[src/rtl/uart_rx_pkg.sv]
// Shared types and helpers for the UART receive / frame loader path.
package uart_rx_pkg;

    typedef enum logic [1:0] {
        IDLE,
        START,
        DATA,
        STOP
    } rx_state_e;

    typedef enum logic {
        F_IDLE,
        F_RECV
    } frame_state_e;

    // Number of pixels in one frame; sizes the pixel counter's terminal value.
    function automatic int unsigned frame_pixels(input int unsigned img_width,
                                                 input int unsigned img_height);
        return img_width * img_height;
    endfunction

endpackage

[src/rtl/uart_rx_core.sv]
// Oversampled UART byte receiver: 2-flop synchroniser, bit FSM, byte/error strobes.
module uart_rx_core
    import uart_rx_pkg::*;
#(
    parameter int unsigned DATA_WIDTH = 8,
    parameter int unsigned SAMPLING   = 16
) (
    input  logic                  clk,
    input  logic                  reset,
    input  logic                  b_tick_i,
    input  logic                  rx_i,
    output logic                  busy_o,
    output logic                  byte_valid_o,
    output logic                  frame_error_o,
    output logic [DATA_WIDTH-1:0] data_o
);

    localparam int unsigned TICK_W = $clog2(SAMPLING);
    localparam int unsigned BIT_W  = (DATA_WIDTH > 1) ? $clog2(DATA_WIDTH) : 1;

    localparam logic [TICK_W-1:0] MID_TICK  = TICK_W'(SAMPLING / 2 - 1);
    localparam logic [TICK_W-1:0] LAST_TICK = TICK_W'(SAMPLING - 1);
    localparam logic [BIT_W-1:0]  LAST_BIT  = BIT_W'(DATA_WIDTH - 1);

    logic                  rx_meta_q;
    logic                  rx_sync_q;
    rx_state_e             state_q;
    logic [TICK_W-1:0]     tick_q;
    logic [BIT_W-1:0]      bit_q;
    logic [DATA_WIDTH-1:0] shift_q;
    logic [DATA_WIDTH-1:0] shift_d;
    logic [DATA_WIDTH-1:0] data_q;
    logic                  busy_q;
    logic                  valid_q;
    logic                  ferr_q;
    logic                  brk_q;

    // LSB-first: each new sample enters at the MSB and shifts right.
    if (DATA_WIDTH > 1) begin : g_shift_wide
        assign shift_d = {rx_sync_q, shift_q[DATA_WIDTH-1:1]};
    end else begin : g_shift_narrow
        assign shift_d = rx_sync_q;
    end

    // Two-flop synchroniser for the asynchronous line; idles high.
    always_ff @(posedge clk) begin
        if (reset) begin
            rx_meta_q <= 1'b1;
            rx_sync_q <= 1'b1;
        end else begin
            rx_meta_q <= rx_i;
            rx_sync_q <= rx_meta_q;
        end
    end

    // Bit FSM: start qualification at mid-start, mid-bit data sampling, stop check.
    always_ff @(posedge clk) begin
        if (reset) begin
            state_q <= IDLE;
            tick_q  <= '0;
            bit_q   <= '0;
            shift_q <= '0;
            data_q  <= '0;
            busy_q  <= 1'b0;
            valid_q <= 1'b0;
            ferr_q  <= 1'b0;
            brk_q   <= 1'b0;
        end else begin
            valid_q <= 1'b0;
            ferr_q  <= 1'b0;
            case (state_q)
                IDLE: begin
                    // After a framing error the line must return high before a new start.
                    if (brk_q) begin
                        if (rx_sync_q) begin
                            brk_q <= 1'b0;
                        end
                    end else if (!rx_sync_q) begin
                        state_q <= START;
                        tick_q  <= '0;
                        busy_q  <= 1'b1;
                    end
                end
                START: begin
                    if (b_tick_i) begin
                        if (tick_q == MID_TICK) begin
                            if (rx_sync_q) begin
                                state_q <= IDLE;
                                busy_q  <= 1'b0;
                            end else begin
                                state_q <= DATA;
                                tick_q  <= '0;
                                bit_q   <= '0;
                            end
                        end else begin
                            tick_q <= tick_q + TICK_W'(1);
                        end
                    end
                end
                DATA: begin
                    if (b_tick_i) begin
                        if (tick_q == LAST_TICK) begin
                            tick_q  <= '0;
                            shift_q <= shift_d;
                            if (bit_q == LAST_BIT) begin
                                state_q <= STOP;
                            end else begin
                                bit_q <= bit_q + BIT_W'(1);
                            end
                        end else begin
                            tick_q <= tick_q + TICK_W'(1);
                        end
                    end
                end
                STOP: begin
                    if (b_tick_i) begin
                        if (tick_q == LAST_TICK) begin
                            state_q <= IDLE;
                            tick_q  <= '0;
                            busy_q  <= 1'b0;
                            if (rx_sync_q) begin
                                valid_q <= 1'b1;
                                data_q  <= shift_q;
                            end else begin
                                ferr_q <= 1'b1;
                                brk_q  <= 1'b1;
                            end
                        end else begin
                            tick_q <= tick_q + TICK_W'(1);
                        end
                    end
                end
                default: begin
                    state_q <= IDLE;
                end
            endcase
        end
    end

    assign busy_o        = busy_q;
    assign byte_valid_o  = valid_q;
    assign frame_error_o = ferr_q;
    assign data_o        = data_q;

endmodule

[src/rtl/uart_rx_frame_loader.sv]
// UART receive path that loads one raster-ordered grayscale frame into the frame buffer.
module uart_rx_frame_loader
    import uart_rx_pkg::*;
#(
    parameter int unsigned DATA_WIDTH = 8,
    parameter int unsigned IMG_WIDTH  = 176,
    parameter int unsigned IMG_HEIGHT = 240,
    parameter int unsigned SAMPLING   = 16,
    parameter int unsigned ADDR_WIDTH = $clog2(IMG_WIDTH * IMG_HEIGHT)
) (
    input  logic                  clk,
    input  logic                  reset,
    input  logic                  b_tick,
    input  logic                  rx_arm,
    input  logic                  rx,
    output logic                  fb_we,
    output logic [ADDR_WIDTH-1:0] fb_wAddr,
    output logic [DATA_WIDTH-1:0] fb_wData,
    output logic                  rx_busy,
    output logic                  receiving,
    output logic                  frame_rx_done,
    output logic                  frame_err
);

    localparam int unsigned FRAME_PIXELS = frame_pixels(IMG_WIDTH, IMG_HEIGHT);
    localparam logic [ADDR_WIDTH-1:0] LAST_PIX = ADDR_WIDTH'(FRAME_PIXELS - 1);

    logic                  byte_valid;
    logic                  byte_err;
    logic [DATA_WIDTH-1:0] byte_data;

    frame_state_e          fstate_q;
    logic [ADDR_WIDTH-1:0] pix_q;
    logic [ADDR_WIDTH-1:0] pix_d;
    logic                  last_q;
    logic                  fb_we_q;
    logic [ADDR_WIDTH-1:0] fb_waddr_q;
    logic [DATA_WIDTH-1:0] fb_wdata_q;
    logic                  receiving_q;
    logic                  done_q;
    logic                  ferr_q;

    uart_rx_core #(
        .DATA_WIDTH (DATA_WIDTH),
        .SAMPLING   (SAMPLING)
    ) u_core (
        .clk           (clk),
        .reset         (reset),
        .b_tick_i      (b_tick),
        .rx_i          (rx),
        .busy_o        (rx_busy),
        .byte_valid_o  (byte_valid),
        .frame_error_o (byte_err),
        .data_o        (byte_data)
    );

    assign pix_d = pix_q + ADDR_WIDTH'(1);

    // Frame FSM: arm, write each valid byte at the running pixel address, flag done.
    always_ff @(posedge clk) begin
        if (reset) begin
            fstate_q    <= F_IDLE;
            pix_q       <= '0;
            last_q      <= 1'b0;
            fb_we_q     <= 1'b0;
            fb_waddr_q  <= '0;
            fb_wdata_q  <= '0;
            receiving_q <= 1'b0;
            done_q      <= 1'b0;
            ferr_q      <= 1'b0;
        end else begin
            fb_we_q <= 1'b0;
            done_q  <= 1'b0;
            // Sticky; an arm in the same cycle clears it below.
            if (byte_err) begin
                ferr_q <= 1'b1;
            end
            case (fstate_q)
                F_IDLE: begin
                    if (rx_arm) begin
                        fstate_q    <= F_RECV;
                        pix_q       <= '0;
                        receiving_q <= 1'b1;
                        ferr_q      <= 1'b0;
                    end
                end
                F_RECV: begin
                    if (last_q) begin
                        last_q      <= 1'b0;
                        done_q      <= 1'b1;
                        receiving_q <= 1'b0;
                        pix_q       <= '0;
                        fstate_q    <= F_IDLE;
                    end else if (byte_valid) begin
                        fb_we_q    <= 1'b1;
                        fb_waddr_q <= pix_q;
                        fb_wdata_q <= byte_data;
                        if (pix_q == LAST_PIX) begin
                            last_q <= 1'b1;
                        end else begin
                            pix_q <= pix_d;
                        end
                    end
                end
                default: begin
                    fstate_q <= F_IDLE;
                end
            endcase
        end
    end

    assign fb_we         = fb_we_q;
    assign fb_wAddr      = fb_waddr_q;
    assign fb_wData      = fb_wdata_q;
    assign receiving     = receiving_q;
    assign frame_rx_done = done_q;
    assign frame_err     = ferr_q;

endmodule

[config.mk]
export PLATFORM = ihp-sg13g2
export DESIGN_NAME = uart_rx_frame_loader
export DESIGN_NICKNAME = d
export VERILOG_FILES = /design/src/rtl/uart_rx_pkg.sv /design/src/rtl/uart_rx_core.sv /design/src/rtl/uart_rx_frame_loader.sv
export SDC_FILE = /design/constraint.sdc
export NUM_CORES = 1
export LEC_CHECK = 0
export BUFFER_PORTS_ARGS = -buffer_cell sg13g2_buf_4
export CORE_UTILIZATION = 45
export DETAILED_ROUTE_END_ITERATION = 7
export SKIP_LAST_GASP = 1
export SYNTH_ARGS = -nofsm -noshare
export SYNTH_HDL_FRONTEND = slang
export SYNTH_SLANG_ARGS = --single-unit
[constraint.sdc]
create_clock -name clk -period 2.75 [get_ports clk]
set_input_delay 0.1375 -clock clk [delete_from_list [all_inputs] [get_ports clk]]
set_output_delay 0.1375 -clock clk [all_outputs]
set_load 0.02 [all_outputs]
# Yosys cells after proc, flatten, opt, wreduce, memory -nomap -nowiden
# Index checks and enable logic that the tools add are counted.
[word_totals] inputBits=5 reg_bits=77 wordCells=129 out_inout_bits=29
[classes] n_reduce_logical=18 n_eq_ne=25 addsub=3 muxes=58 bitwise=5
[ops] cell="2-to-1 mux 16 bit" count=4
[ops] cell="case mux 16 bit (2 select lines)" count=1
[ops] cell="2-to-1 mux 1 bit" count=24
[ops] cell="2-to-1 mux 4 bit" count=6
[ops] cell="2-to-1 mux 2 bit" count=10
[ops] cell="2-to-1 mux 3 bit" count=6
[ops] cell="inequality test 2 bit, second input constant" count=9
[ops] cell="adder 16 x 1 -> 16 bit, second input constant" count=1
[ops] cell="== test 16 bit, second input constant" count=1
[ops] cell="inequality test 2 x 1 -> 1 bit, second input constant" count=7
[ops] cell="case mux 4 bit (3 select lines)" count=1
[ops] cell="AND reduction 3 bit" count=4
[ops] cell="AND reduction 9 bit" count=1
[ops] cell="case mux 2 bit (4 select lines)" count=1
[ops] cell="AND reduction 4 bit" count=2
[ops] cell="AND reduction 8 bit" count=1
[ops] cell="AND reduction 7 bit" count=1
[ops] cell="case mux 1 bit (2 select lines)" count=3
[ops] cell="case mux 3 bit (2 select lines)" count=1
[ops] cell="inverter 1 bit" count=5
[ops] cell="adder 4 x 1 -> 4 bit, second input constant" count=1
[ops] cell="== test 2 bit, second input constant" count=2
[ops] cell="== test 4 x 3 -> 1 bit, second input constant" count=1
[ops] cell="== test 4 bit, second input constant" count=1
[ops] cell="other kinds (13)" count=15

# Depth between registers and ports, before layout
# Gate-level depths: netlist of run 1.
[logic_depth] ltp_word=5 mapped_depth=8 mapped_depth_nobuf=5

# By module
# From an unflattened synthesis of run 1, not the netlist that was laid out.
[hier_totals] hier_cells=415 area_unflattened_um2=6671.2
[by_module_without_submodules] mod="uart_rx_frame_loader" instances=1 area_per_inst_um2=3960.6 cells_per_inst=246 seq_area_each_um2=2253.5
[by_module_without_submodules] mod="uart_rx_core" instances=1 area_per_inst_um2=2710.6 cells_per_inst=169 seq_area_each_um2=1518.7

# Worst setup path after synthesis of run 1
# OpenSTA, ideal clock, no wires.
[synth_timing] kind="register -> register" startpoint="register pix_q[3]" endpoint="register pix_q[6]" required_ps=2623 setup_time_ps=127 t_arrival_ps=994 stages_incl_launch_ff=7 slack_ps=1629 n_path_buf=1 cell_sequence="dfrbpq_1 and4_1 nand4_1 o21ai_1 buf_4 or3_1 a21oi_2"
[synth_via] elab_chain_len=5 word_cells_on_any_way=8
[synth_lines] item="start, declared" line="uart_rx_frame_loader.sv:33" rtl="logic [ADDR_WIDTH-1:0] pix_q;"
[synth_lines] item="start signal, assigned" line="uart_rx_frame_loader.sv:101" rtl="pix_q <= pix_d;"
[synth_lines] item="adder 16 x 1 -> 16 bit" line="uart_rx_frame_loader.sv:57" rtl="assign pix_d = pix_q + ADDR_WIDTH'(1);"
[synth_lines] item="2-to-1 mux 16 bit" line="uart_rx_frame_loader.sv:98" rtl="if (pix_q == LAST_PIX) begin"
[synth_lines] item="2-to-1 mux 16 bit" line="uart_rx_frame_loader.sv:94" rtl="end else if (byte_valid) begin"
[synth_lines] item="2-to-1 mux 16 bit" line="uart_rx_frame_loader.sv:88" rtl="if (last_q) begin"
[synth_lines] item="case mux 16 bit (2 select lines)" line="uart_rx_frame_loader.sv:78" rtl="case (fstate_q)"
# Parallel ways exist; a longest one is shown, timed or not. The select of a mux whose other input is x is not followed.
# A chain may end at the register's enable or synchronous reset.

# Worst setup path in the final report of run 1
[layout_timing] startpoint="register pix_q[10]" endpoint="register pix_q[15]"
# Same word-level chain as after synthesis.

==> impl_metrics.csv, run 1 <==
group,metric,value,unit
run_status,status,"complete, but fails checks",
run_status,violations,"fanout limit",
setup_path,cp-start-kind,"register",
clock_network,htreeDepth,4,
power_and_ir_drop,powerDensity,286.9,mW/mm^2
clock_network,postCtsSetupRepairBufs,0,
global_routing,grt_pass1_wl,17.90,mm
power_and_ir_drop,p_sw_share,14.53,%
global_routing,antenna_found_initial,0,
clock_network,clock_path_buffers,2,
yosys,synth_top_area_share,56.74,%
die,std_cell_rows,31,
setup_path,crit_type,"reg2reg",
setup_path,critPathMaxFanout,8,
setup_path,crit_path_max_incr_delay,0.23,ns
power_and_ir_drop,pwr-share-comb,2.6,%
power_and_ir_drop,seqPwrFrac,65.8,%
placement,placedInstanceArea,0.007628,sq mm
setup_path,cp_top_family,"simple AND/OR/NAND/NOR gates",
timing,finalSetupTns,0,ns
hold_path,hold_start,"rx_arm",
global_routing,grt_usage,6.355,%
yosys,syn-mean-instance-area,16.58,sq um
power_and_ir_drop,ir_worst_vdd,0.005022,V
setup_path,crit_path_end_kind,"register",
final_layout,drive_gt1_share,10.19,%
timing,setup_viol,0,
clock_network,clockRootBuffer,"buf_4",
die,io_pins,34,
yosys,synth_ff_type,"dfrbpq_1",
route,viasPerCell,5.485,
final_layout,n_antenna_cell,0,
timing,tightest_slew,0.3691,ns
yosys,syn_inst,401,
clock_network,cts_resized,0,
yosys,post-synth-top-area-cell,"dfrbpq_1",
die,fp.dieArea,0.02451,sq mm
timing,rsz0062_at_grt,"false",
route,drtAntennaViolNets,0,
die,start_util,46.90,%
hold_path,hp-class,"in2reg",
setup_path,worstPathRequired,2.96,ns
final_layout,area_growth,21.37,%
placement,dp_hpwl,7.862,mm
yosys,ys_top_cells_by_area,"dfrbpq_1 57%, nand2_1 9.9%, a21oi_1 8.1%",
route,wl_per_cell,19.64,microns
yosys,synth.distinct_cells,30,
power_and_ir_drop,p_int,1.978,mW
timing,max_freq,675.1,MHz
final_layout,stdcell_area,0.008069,sq mm
setup_path,crit_path_start,"pix_q[10]$_SDFFE_PP0P_",
timing,post-route-period-util,53.86,%
clock_network,insertion_delay,0.33,ns
yosys,ys_seq_area_share,56.74,%
timing,fin_crit,1.481,ns
placement,gp_congestion,0.4539,
clock_network,clk_pin_slew,0.03,ns
timing,drv_fanout,1,
power_and_ir_drop,p_clk_share,31.6,%
clock_network,cts_buffers,17,
timing,skew,0.003016,ns
clock_network,cts_tree,"done",
power_and_ir_drop,leakage,414.7,nW
die,die_h,156.5,microns
power_and_ir_drop,finalPower,2.315,mW
yosys,synth_most_common_cell,"nand2_1",
setup_path,crit_slowest_cell,"dfrbpq_1",
yosys,synth-seq-cells,77,
global_routing,grt_max_degree,17,
run,timing.max_cap.violations,0,
die,core_area,0.01417,sq mm
timing,report.final.slew_viol_count,0,
die,nWellTaps,0,
setup_path,crit-reg2reg-launch,"pix_q[10]$_SDFFE_PP0P_",
route,vias,2907,
yosys,netlist_top_cells_count,"91 x nand2_1, 77 x dfrbpq_1, 59 x a21oi_1",
yosys,yosys_warnings,1,
setup_path,cp.arrival,1.69,ns
placement,port_buffers,33,
route,drt-total-wl,10.41,mm
power_and_ir_drop,p_sw,336.5,uW
final_layout,fill_cells,798,
route,route.detailed.drc,0,
clock_network,cts.sinks,77,
route,drt_iter0_drc,129,
yosys,netlist_area,0.006648,sq mm
timing,hold_viol,0,
timing,slew_headroom,85.28,%
route,firstDrtPassIters,4,
setup_path,cp_cell_sequence,"nor2b_1 > nand4_1 > a221oi_1 > buf_1 > buf_1 > or3_1 > a21oi_1",
final_layout,nets,534,
setup_path,worstPathBufferInverterCount,2,
die,chipWidth,156.5,microns
setup_path,critPathMostFrequentCell,"buf_1",
global_routing,overflow,0,
global_routing,grt_pass1_vias,3004,
## worst min-delay path: stages
cell and delay (ns):
buf_4 0.07, nand2_1 0.06, a21oi_1 0.06
## worst paths after layout
| path | end | slack [ns] | depth (start not counted) |
|---|---|---|---|
| setup / recovery | pix_q[15]$_SDFFE_PP0P_ | 1.27 | 7 |
| hold / removal | fstate_q$_SDFF_PP0_ | 0.03 | 3 |
| setup reg to reg | pix_q[15]$_SDFFE_PP0P_ | 1.27 | 7 |
| hold reg to reg | frame_err$_SDFF_PP0_ | 0.29 | 2 |
## registers in the layout, summed over array words and instances, names as in the netlist
name,flops
fb_wAddr,16
fb_wData,8
fb_we,1
frame_err,1
frame_rx_done,1
fstate_q,1
last_q,1
pix_q,16
receiving,1
u_core.bit_q,3
u_core.brk_q,1
u_core.busy_o,1
u_core.byte_valid_o,1
u_core.data_o,8
u_core.frame_error_o,1
u_core.rx_meta_q,1
u_core.rx_sync_q,1
u_core.shift_q,8
u_core.state_q,2
u_core.tick_q,4
## cells in the final DEF, fill, tap and decap left out
cell type / n
a21o_1: 1
a21oi_1: 59
a21oi_2: 2
a221oi_1: 4
a22oi_1: 3
and2_1: 10
and3_1: 4
and4_1: 7
buf_1: 23
buf_4: 34
buf_8: 16
dfrbpq_1: 77
dlygate4sd3_1: 2
inv_1: 11
nand2_1: 91
nand2b_1: 4
nand3_1: 9
nand4_1: 8
nor2_1: 23
nor2b_1: 10
nor3_1: 7
nor3_2: 1
nor4_1: 1
o21ai_1: 25
or2_1: 5
or3_1: 12
or3_2: 1
tiehi: 77
xnor2_1: 2
xor2_1: 1
## per-layer routing
metal | routed length, microns | GRT usage, % | vias up
Metal1 | - | - | 1610
Metal2 | 5895 | 16.30 | 1258
Metal3 | 4369 | 9.835 | 39
Metal4 | 143 | 0 | 0
Metal5 | 0 | 0 | -
## kinds of logic (layout without fill, tap and decap cells)
logic type / Yosys count / count (layout) / share of synthesized area, %
flops: 77 / 77 / 56.74
other cells: 1 / 77 / 0.1092
xor+xnor: 3 / 3 / 0.6550
compound gates: 94 / 94 / 13.45
simple gates: 193 / 193 / 25.11
buf+inv: 33 / 86 / 3.930
## metrics by stage
stage / hold slack, ns / instances / util, % / setup WS (ns)
after detailed placement: 0.2785 / 508 / 53.81 / 1.295
after global placement: 0.2728 / 508 / 53.81 / 1.345
after floorplan: 0.2427 / 477 / - / 1.629
after CTS: 0.02392 / 530 / 56.93 / 1.277
after global routing: 0.02119 / 530 / 56.93 / 1.106
final: 0.03109 / 530 / 56.93 / 1.269
## area by class of cell
class                           instances  area [sq um]  area share [%]
Tie cell                               77         558.8           6.926
Clock inverter                          3         16.33          0.2024
Multi-Input combinational cell        290          2607           32.31
Clock buffer                           17         391.9           4.857
Timing Repair Buffer                   58         678.6           8.410
Sequential cell                        77          3772           46.75
Inverter                                8         43.55          0.5397
## power groups by stage
stage / clock network (mW) / registers, mW / logic [mW]
2_1_floorplan: 0 / 1.54 / 0.0420
3_3_place_gp: 0 / 1.54 / 0.0561
3_5_place_dp: 0 / 1.54 / 0.0565
4_1_cts: 0.753 / 1.52 / 0.0586
5_1_grt: 0.805 / 1.52 / 0.0691
6_report: 0.732 / 1.52 / 0.0596
## what timing repair did
action                                 in CTS  in global routing
hold buffers                                2                  0
setup endpoints to repair                   0                  0
endpoints found under the hold margin       4                  0
Power figures use the tool's default switching activity.
==> inputs of run 2 (changes only) <==
ABC_AREA = 1   (was unset)
PLACE_DENSITY = 0.65   (was unset)
clock period = 1.4 ns   (was 2.75 ns; I/O delays follow)
==> impl_metrics.csv, run 2 <==
group,metric,value,unit
power_and_ir_drop,leakage,376.4,nW
timing,tightest_slew,0.1908,ns
placement,port_buffers,33,
yosys,syn_inst,391,
die,nWellTaps,0,
yosys,synth_comb_area_leader,"compound AO/OA/AOI/OAI gates",
clock_network,clock_path_buffers,2,
timing,fin_crit,1.271,ns
power_and_ir_drop,pwr-share-comb,8.0,%
final_layout,drive_gt1_share,13.17,%
route,firstDrtPassIters,4,
power_and_ir_drop,p_sw_share,17.50,%
setup_path,crit_path_end,"pix_q[15]$_SDFFE_PP0P_",
yosys,post-synth-top-area-cell,"dfrbpq_1",
global_routing,antenna_found_initial,0,
timing,report.final.slew_viol_count,0,
clock_network,clk_pin_slew,0.03,ns
setup_path,reg2reg_depth,10,
yosys,syn-mean-instance-area,16.12,sq um
global_routing,overflow,0,
final_layout,area_growth,26.00,%
final_layout,n_antenna_cell,0,
route,drtAntennaViolNets,0,
power_and_ir_drop,p_int,4.034,mW
die,start_util,47.25,%
clock_network,htreeDepth,4,
yosys,synth_top_area_share,59.86,%
power_and_ir_drop,seqPwrFrac,62.9,%
setup_path,crit_path_end_kind,"register",
clock_network,cts.sinks,77,
final_layout,nets,543,
power_and_ir_drop,p_sw,855.4,uW
final_layout,final_cell_mix,"77 x dfrbpq_1, 77 x tiehi, 67 x inv_1",
yosys,synth_ff_type,"dfrbpq_1",
yosys,netlist_top_cells_count,"77 x dfrbpq_1, 65 x a21oi_1, 64 x inv_1",
die,io_pins,34,
yosys,muxShareOfSynthArea,0,%
yosys,synth_xor_area_share,0,%
timing,max_freq,786.8,MHz
placement,dp_cells,513,
setup_path,r2r-end,"pix_q[15]$_SDFFE_PP0P_",
clock_network,insertion_delay,0.33,ns
run_status,violations,"fanout limit",
timing,hold_viol,0,
power_and_ir_drop,powerDensity,615.8,mW/mm^2
placement,dp_hpwl,7.380,mm
route,wl_per_cell,17.53,microns
die,chipWidth,153.3,microns
setup_path,worstPathRequired,1.61,ns
yosys,synth_most_common_cell,"dfrbpq_1",
timing,post-route-period-util,90.78,%
yosys,ys_top_cells_by_area,"dfrbpq_1 60%, a21oi_1 9.4%, o21ai_1 7.8%",
clock_network,cts_buffers,17,
run,timing.max_cap.violations,0,
setup_path,critPathMaxFanout,5,
die,core_area,0.01334,sq mm
route,vias,2740,
die,std_cell_rows,30,
timing,skew,0.003981,ns
route,viasPerCell,5.083,
setup_path,r2r_slack,0.13,ns
global_routing,grt_usage,6.039,%
yosys,synth-seq-cells,77,
clock_network,cts_tree,"done",
setup_path,cp.arrival,1.48,ns
timing,slew_headroom,92.39,%
setup_path,crit_type,"reg2reg",
global_routing,grt_max_degree,17,
global_routing,grt_pass1_vias,2824,
power_and_ir_drop,p_clk_share,29.1,%
die,fp.dieArea,0.02351,sq mm
yosys,synth.distinct_cells,23,
yosys,synth_compound_area_share,17.56,%
die,die_h,153.3,microns
route,metal3_length,3.856,mm
yosys,netlist_area,0.006301,sq mm
placement,gp_congestion,0.4495,
route,drt-total-wl,9.451,mm
timing,drv_fanout,1,
timing,setup_viol,0,
run_status,status,"complete, but fails checks",
setup_path,crit-reg2reg-launch,"pix_q[0]$_SDFFE_PP0P_",
route,route.detailed.drc,0,
setup_path,cp-start-kind,"register",
hold_path,hp-class,"in2reg",
route,drt_iter0_drc,137,
power_and_ir_drop,ir_worst_vdd,0.006275,V
yosys,ys_seq_area_share,59.86,%
final_layout,multi_input_area,0.002041,sq mm
final_layout,fill_cells,721,
yosys,synth-simple-area-share,14.66,%
timing,finalSetupTns,0,ns
clock_network,clockRootBuffer,"buf_4",
global_routing,grt_pass1_wl,16.18,mm
final_layout,seqCellArea,0.003772,sq mm
route,wl_metal4,104,microns
yosys,yosys_warnings,1,
route,wl_metal2,5.490,mm
final_layout,fin_cells,539,
setup_path,crit_path_start,"pix_q[0]$_SDFFE_PP0P_",
timing,rsz0062_at_grt,"false",
run 2: timing repair:
item                       4_1_cts  5_1_grt
hold buffers                     4        0
hold endpoints to repair         9        0
setup buffers                    0        2
gates resized for setup          0        2
setup endpoints to repair        0       13
run 2: worst min-delay path by stage:
stage	start	end	slack (ns)	depth (start not counted)
3_5_place_dp	reset	u_core.busy_o$_SDFFE_PP0P_	0.23	2
5_1_grt	reset	u_core.busy_o$_SDFFE_PP0P_	0.25	3
2_1_floorplan	reset	u_core.frame_error_o$_SDFF_PP0_	0.13	1
4_1_cts	reset	u_core.busy_o$_SDFFE_PP0P_	0.25	3
3_3_place_gp	rx	u_core.rx_meta_q$_SDFF_PP1_	0.23	2
6_report	reset	u_core.busy_o$_SDFFE_PP0P_	0.27	3
run 2: metal layers:
metal	track usage [%]	share of wire (%)	vias to the layer above
Metal2	16.15	58	1155
Metal3	8.879	41	28
Metal5	0	0	-
Metal1	-	-	1557
Metal4	0	1.1	0
run 2: kinds of logic after synthesis:
kind of cell	Yosys count
buffers and inverters	81
AO/OA/AOI/OAI	121
AND/OR/NAND/NOR	111
flip-flops	77
other	1
run 2: area by class of cell:
cell class              count  area share (%)
multi-input cells         232           25.71
clock inverters             3          0.2057
clock buffers              17           4.936
tie cells                  77           7.038
repair buffers             66           9.941
flip-flops and latches     77           47.51
inverters                  67           4.662
run 2: stage by stage:
| stage | setup slack (ns) | utilization (%) | area, sq um | hold WS (ns) | power, mW |
|---|---|---|---|---|---|
| finish | 0.1291 | 59.54 | 7940 | 0.2681 | 4.889 |
| CTS | 0.1134 | 59.35 | 7914 | 0.2520 | 4.929 |
| detailed placement | 0.1277 | 55.80 | 7441 | 0.2349 | 3.485 |
| global route | 0.006398 | 59.54 | 7940 | 0.2494 | 5.100 |
| floorplan | 0.2688 | - | 6853 | 0.1314 | 3.386 |
| global placement | 0.1671 | 55.80 | 7441 | 0.2337 | 3.483 |
run 2: power groups by stage:
| stage | clock [mW] | combinational [mW] | sequential [mW] |
|---|---|---|---|
| after floorplan | 0 | 0.287 | 3.10 |
| after global placement | 0 | 0.380 | 3.10 |
| after detailed placement | 0 | 0.381 | 3.10 |
| after CTS | 1.47 | 0.391 | 3.07 |
| after global routing | 1.57 | 0.458 | 3.08 |
| final | 1.42 | 0.393 | 3.07 |
run 2: critical path, cell delays in order, from the launching register on:
cell	delay [ns]
dfrbpq_1	0.21
nand3_1	0.15
nor2_1	0.10
inv_2	0.05
nor3_2	0.10
nand3_1	0.16
nor2b_2	0.12
nand3_1	0.10
nand2_1	0.05
nand2_1	0.05
nor2b_1	0.05
==> inputs of run 3 (changes only) <==
CTS_CLUSTER_SIZE = 4   (was unset)
clock period = 1.57 ns   (was 1.4 ns; I/O delays follow)
==> impl_metrics.csv, run 3 (synthesis results as in run 2) <==
group,metric,value,unit
route,vias,2753,
setup_path,cp_top_family,"simple AND/OR/NAND/NOR gates",
power_and_ir_drop,powerDensity,555.8,mW/mm^2
final_layout,seqCellArea,0.003772,sq mm
timing,max_freq,734.2,MHz
final_layout,drive_gt1_share,12.36,%
route,route.detailed.drc,0,
die,fp.dieArea,0.02351,sq mm
timing,fin_crit,1.362,ns
timing,finalSetupTns,0,ns
clock_network,cts.sinks,77,
clock_network,clockRootBuffer,"buf_4",
global_routing,grt_max_degree,17,
placement,port_buffers,33,
die,chipWidth,153.3,microns
setup_path,cp-start-kind,"register",
setup_path,crit_slowest_cell,"nand3_1",
timing,setup_ws,0.2079,ns
clock_network,htreeDepth,4,
route,drtAntennaViolNets,0,
power_and_ir_drop,ir_worst_vdd,0.005213,V
placement,placedInstanceArea,0.007395,sq mm
die,start_util,47.25,%
route,wl_per_cell,18.63,microns
die,nWellTaps,0,
timing,post-route-period-util,86.76,%
final_layout,final_cell_mix,"77 x dfrbpq_1, 77 x tiehi, 67 x inv_1",
timing,setup_viol,0,
final_layout,stdcell_area,0.007853,sq mm
timing,slew_headroom,86.97,%
global_routing,grt_pass1_wl,16.69,mm
setup_path,crit_path_max_incr_delay,0.26,ns
final_layout,n_antenna_cell,0,
power_and_ir_drop,finalPower,4.364,mW
setup_path,worstPathRequired,1.78,ns
clock_network,insertion_delay,0.34,ns
clock_network,clk_pin_slew,0.03,ns
placement,gp_congestion,0.4404,
timing,hold_viol,0,
timing,rsz0062_at_grt,"false",
global_routing,overflow,0,
hold_path,hp-class,"in2reg",
final_layout,area_growth,24.62,%
route,wl_metal4,138,microns
global_routing,antenna_found_initial,0,
final_layout,multi_input_area,0.002030,sq mm
global_routing,grt_pass1_vias,2803,
run_status,status,"complete, but fails checks",
global_routing,grt_usage,6.229,%
power_and_ir_drop,leakage,380.8,nW
final_layout,fill_cells,716,
timing,drv_fanout,1,
route,drt_iter0_drc,120,
timing,tightest_slew,0.3267,ns
route,metal3_length,4.023,mm
timing,report.final.slew_viol_count,0,
route,firstDrtPassIters,4,
route,viasPerCell,5.155,
route,wl_metal2,5.787,mm
clock_network,cts_tree,"done",
setup_path,crit_type,"reg2reg",
die,core_area,0.01334,sq mm
timing,skew,0.004307,ns
placement,place_ws,0.2348,ns
die,io_pins,34,
placement,dp_hpwl,7.886,mm
setup_path,critPathMaxFanout,7,
setup_path,cp_cell_sequence,"nand2_2 > inv_1 > nand2_2 > nor2_2 > inv_1 > nor2_1 > nand3_1 > buf_2 > o21ai_1 > a21oi_1",
run_status,violations,"fanout limit",
route,drt-total-wl,9.951,mm
run,timing.max_cap.violations,0,
setup_path,cp.arrival,1.57,ns
setup_path,worstPathBufferInverterCount,3,
clock_network,cts_buffers,17,
die,std_cell_rows,30,
setup_path,crit_path_end_kind,"register",
final_layout,nets,538,
route,top_layer_used,"Metal5",
die,die_h,153.3,microns
clock_network,clock_path_buffers,2,
[run 3: cell types whose count changed in the layout (fill, tap and decap cells not counted), sizes merged]
cell / before / now
buf: 79 / 75
dlygate4sd3: 4 / 3
[run 3: power by group]
part / switching [mW] / total, mW / internal [mW]
sequential: 0.0280 / 2.74 / 2.71
clock: 0.497 / 1.27 / 0.773
combinational: 0.248 / 0.353 / 0.104
[run 3: timing repair]
item	4_1_cts	5_1_grt
hold buffers	3	0
setup buffers	0	0
hold endpoints to repair	9	0
resized for setup	0	0
setup endpoints to repair	0	0
[run 3: final cells by class]
type / instances / share of cell area (%)
Clock buffer: 17 / 4.991
Clock inverter: 3 / 0.2079
Sequential cell: 77 / 48.04
Inverter: 67 / 4.714
Tie cell: 77 / 7.116
Timing Repair Buffer: 61 / 9.080
Multi-Input combinational cell: 232 / 25.85
[run 3: metal layers]
metal   vias up  track usage [%]
Metal5        -                0
Metal4        2                0
Metal3       33            9.309
Metal1     1548                -
Metal2     1170            16.46
[run 3: path summary, 6_finish.rpt]
| check | from | end | slack (ns) | cells past startpoint |
|---|---|---|---|---|
| max | u_core.tick_q[0]$_SDFFE_PP0P_ | u_core.data_o[6]$_SDFFE_PP0P_ | 0.21 | 10 |
| min | b_tick | u_core.brk_q$_SDFFE_PP0P_ | 0.01 | 5 |
| max reg2reg | u_core.tick_q[0]$_SDFFE_PP0P_ | u_core.data_o[6]$_SDFFE_PP0P_ | 0.21 | 10 |
| min reg2reg | u_core.rx_meta_q$_SDFF_PP1_ | u_core.rx_sync_q$_SDFF_PP1_ | 0.27 | 1 |
[run 3: worst reg2reg max path, stage by stage (launching register included)]
cell	delay [ns]
dfrbpq_1	0.21
nand2_2	0.06
inv_1	0.07
nand2_2	0.07
nor2_2	0.08
inv_1	0.05
nor2_1	0.10
nand3_1	0.26
buf_2	0.18
o21ai_1	0.10
a21oi_1	0.05
[run 3: per-stage QoR]
stage,hold slack (ns),cells,utilization [%]
after floorplan,0.1399,467,-
after global placement,0.2455,511,55.46
after detailed placement,0.2491,511,55.46
after CTS,0.007133,534,58.88
after global routing,0.02024,534,58.88
final,0.01358,534,58.88
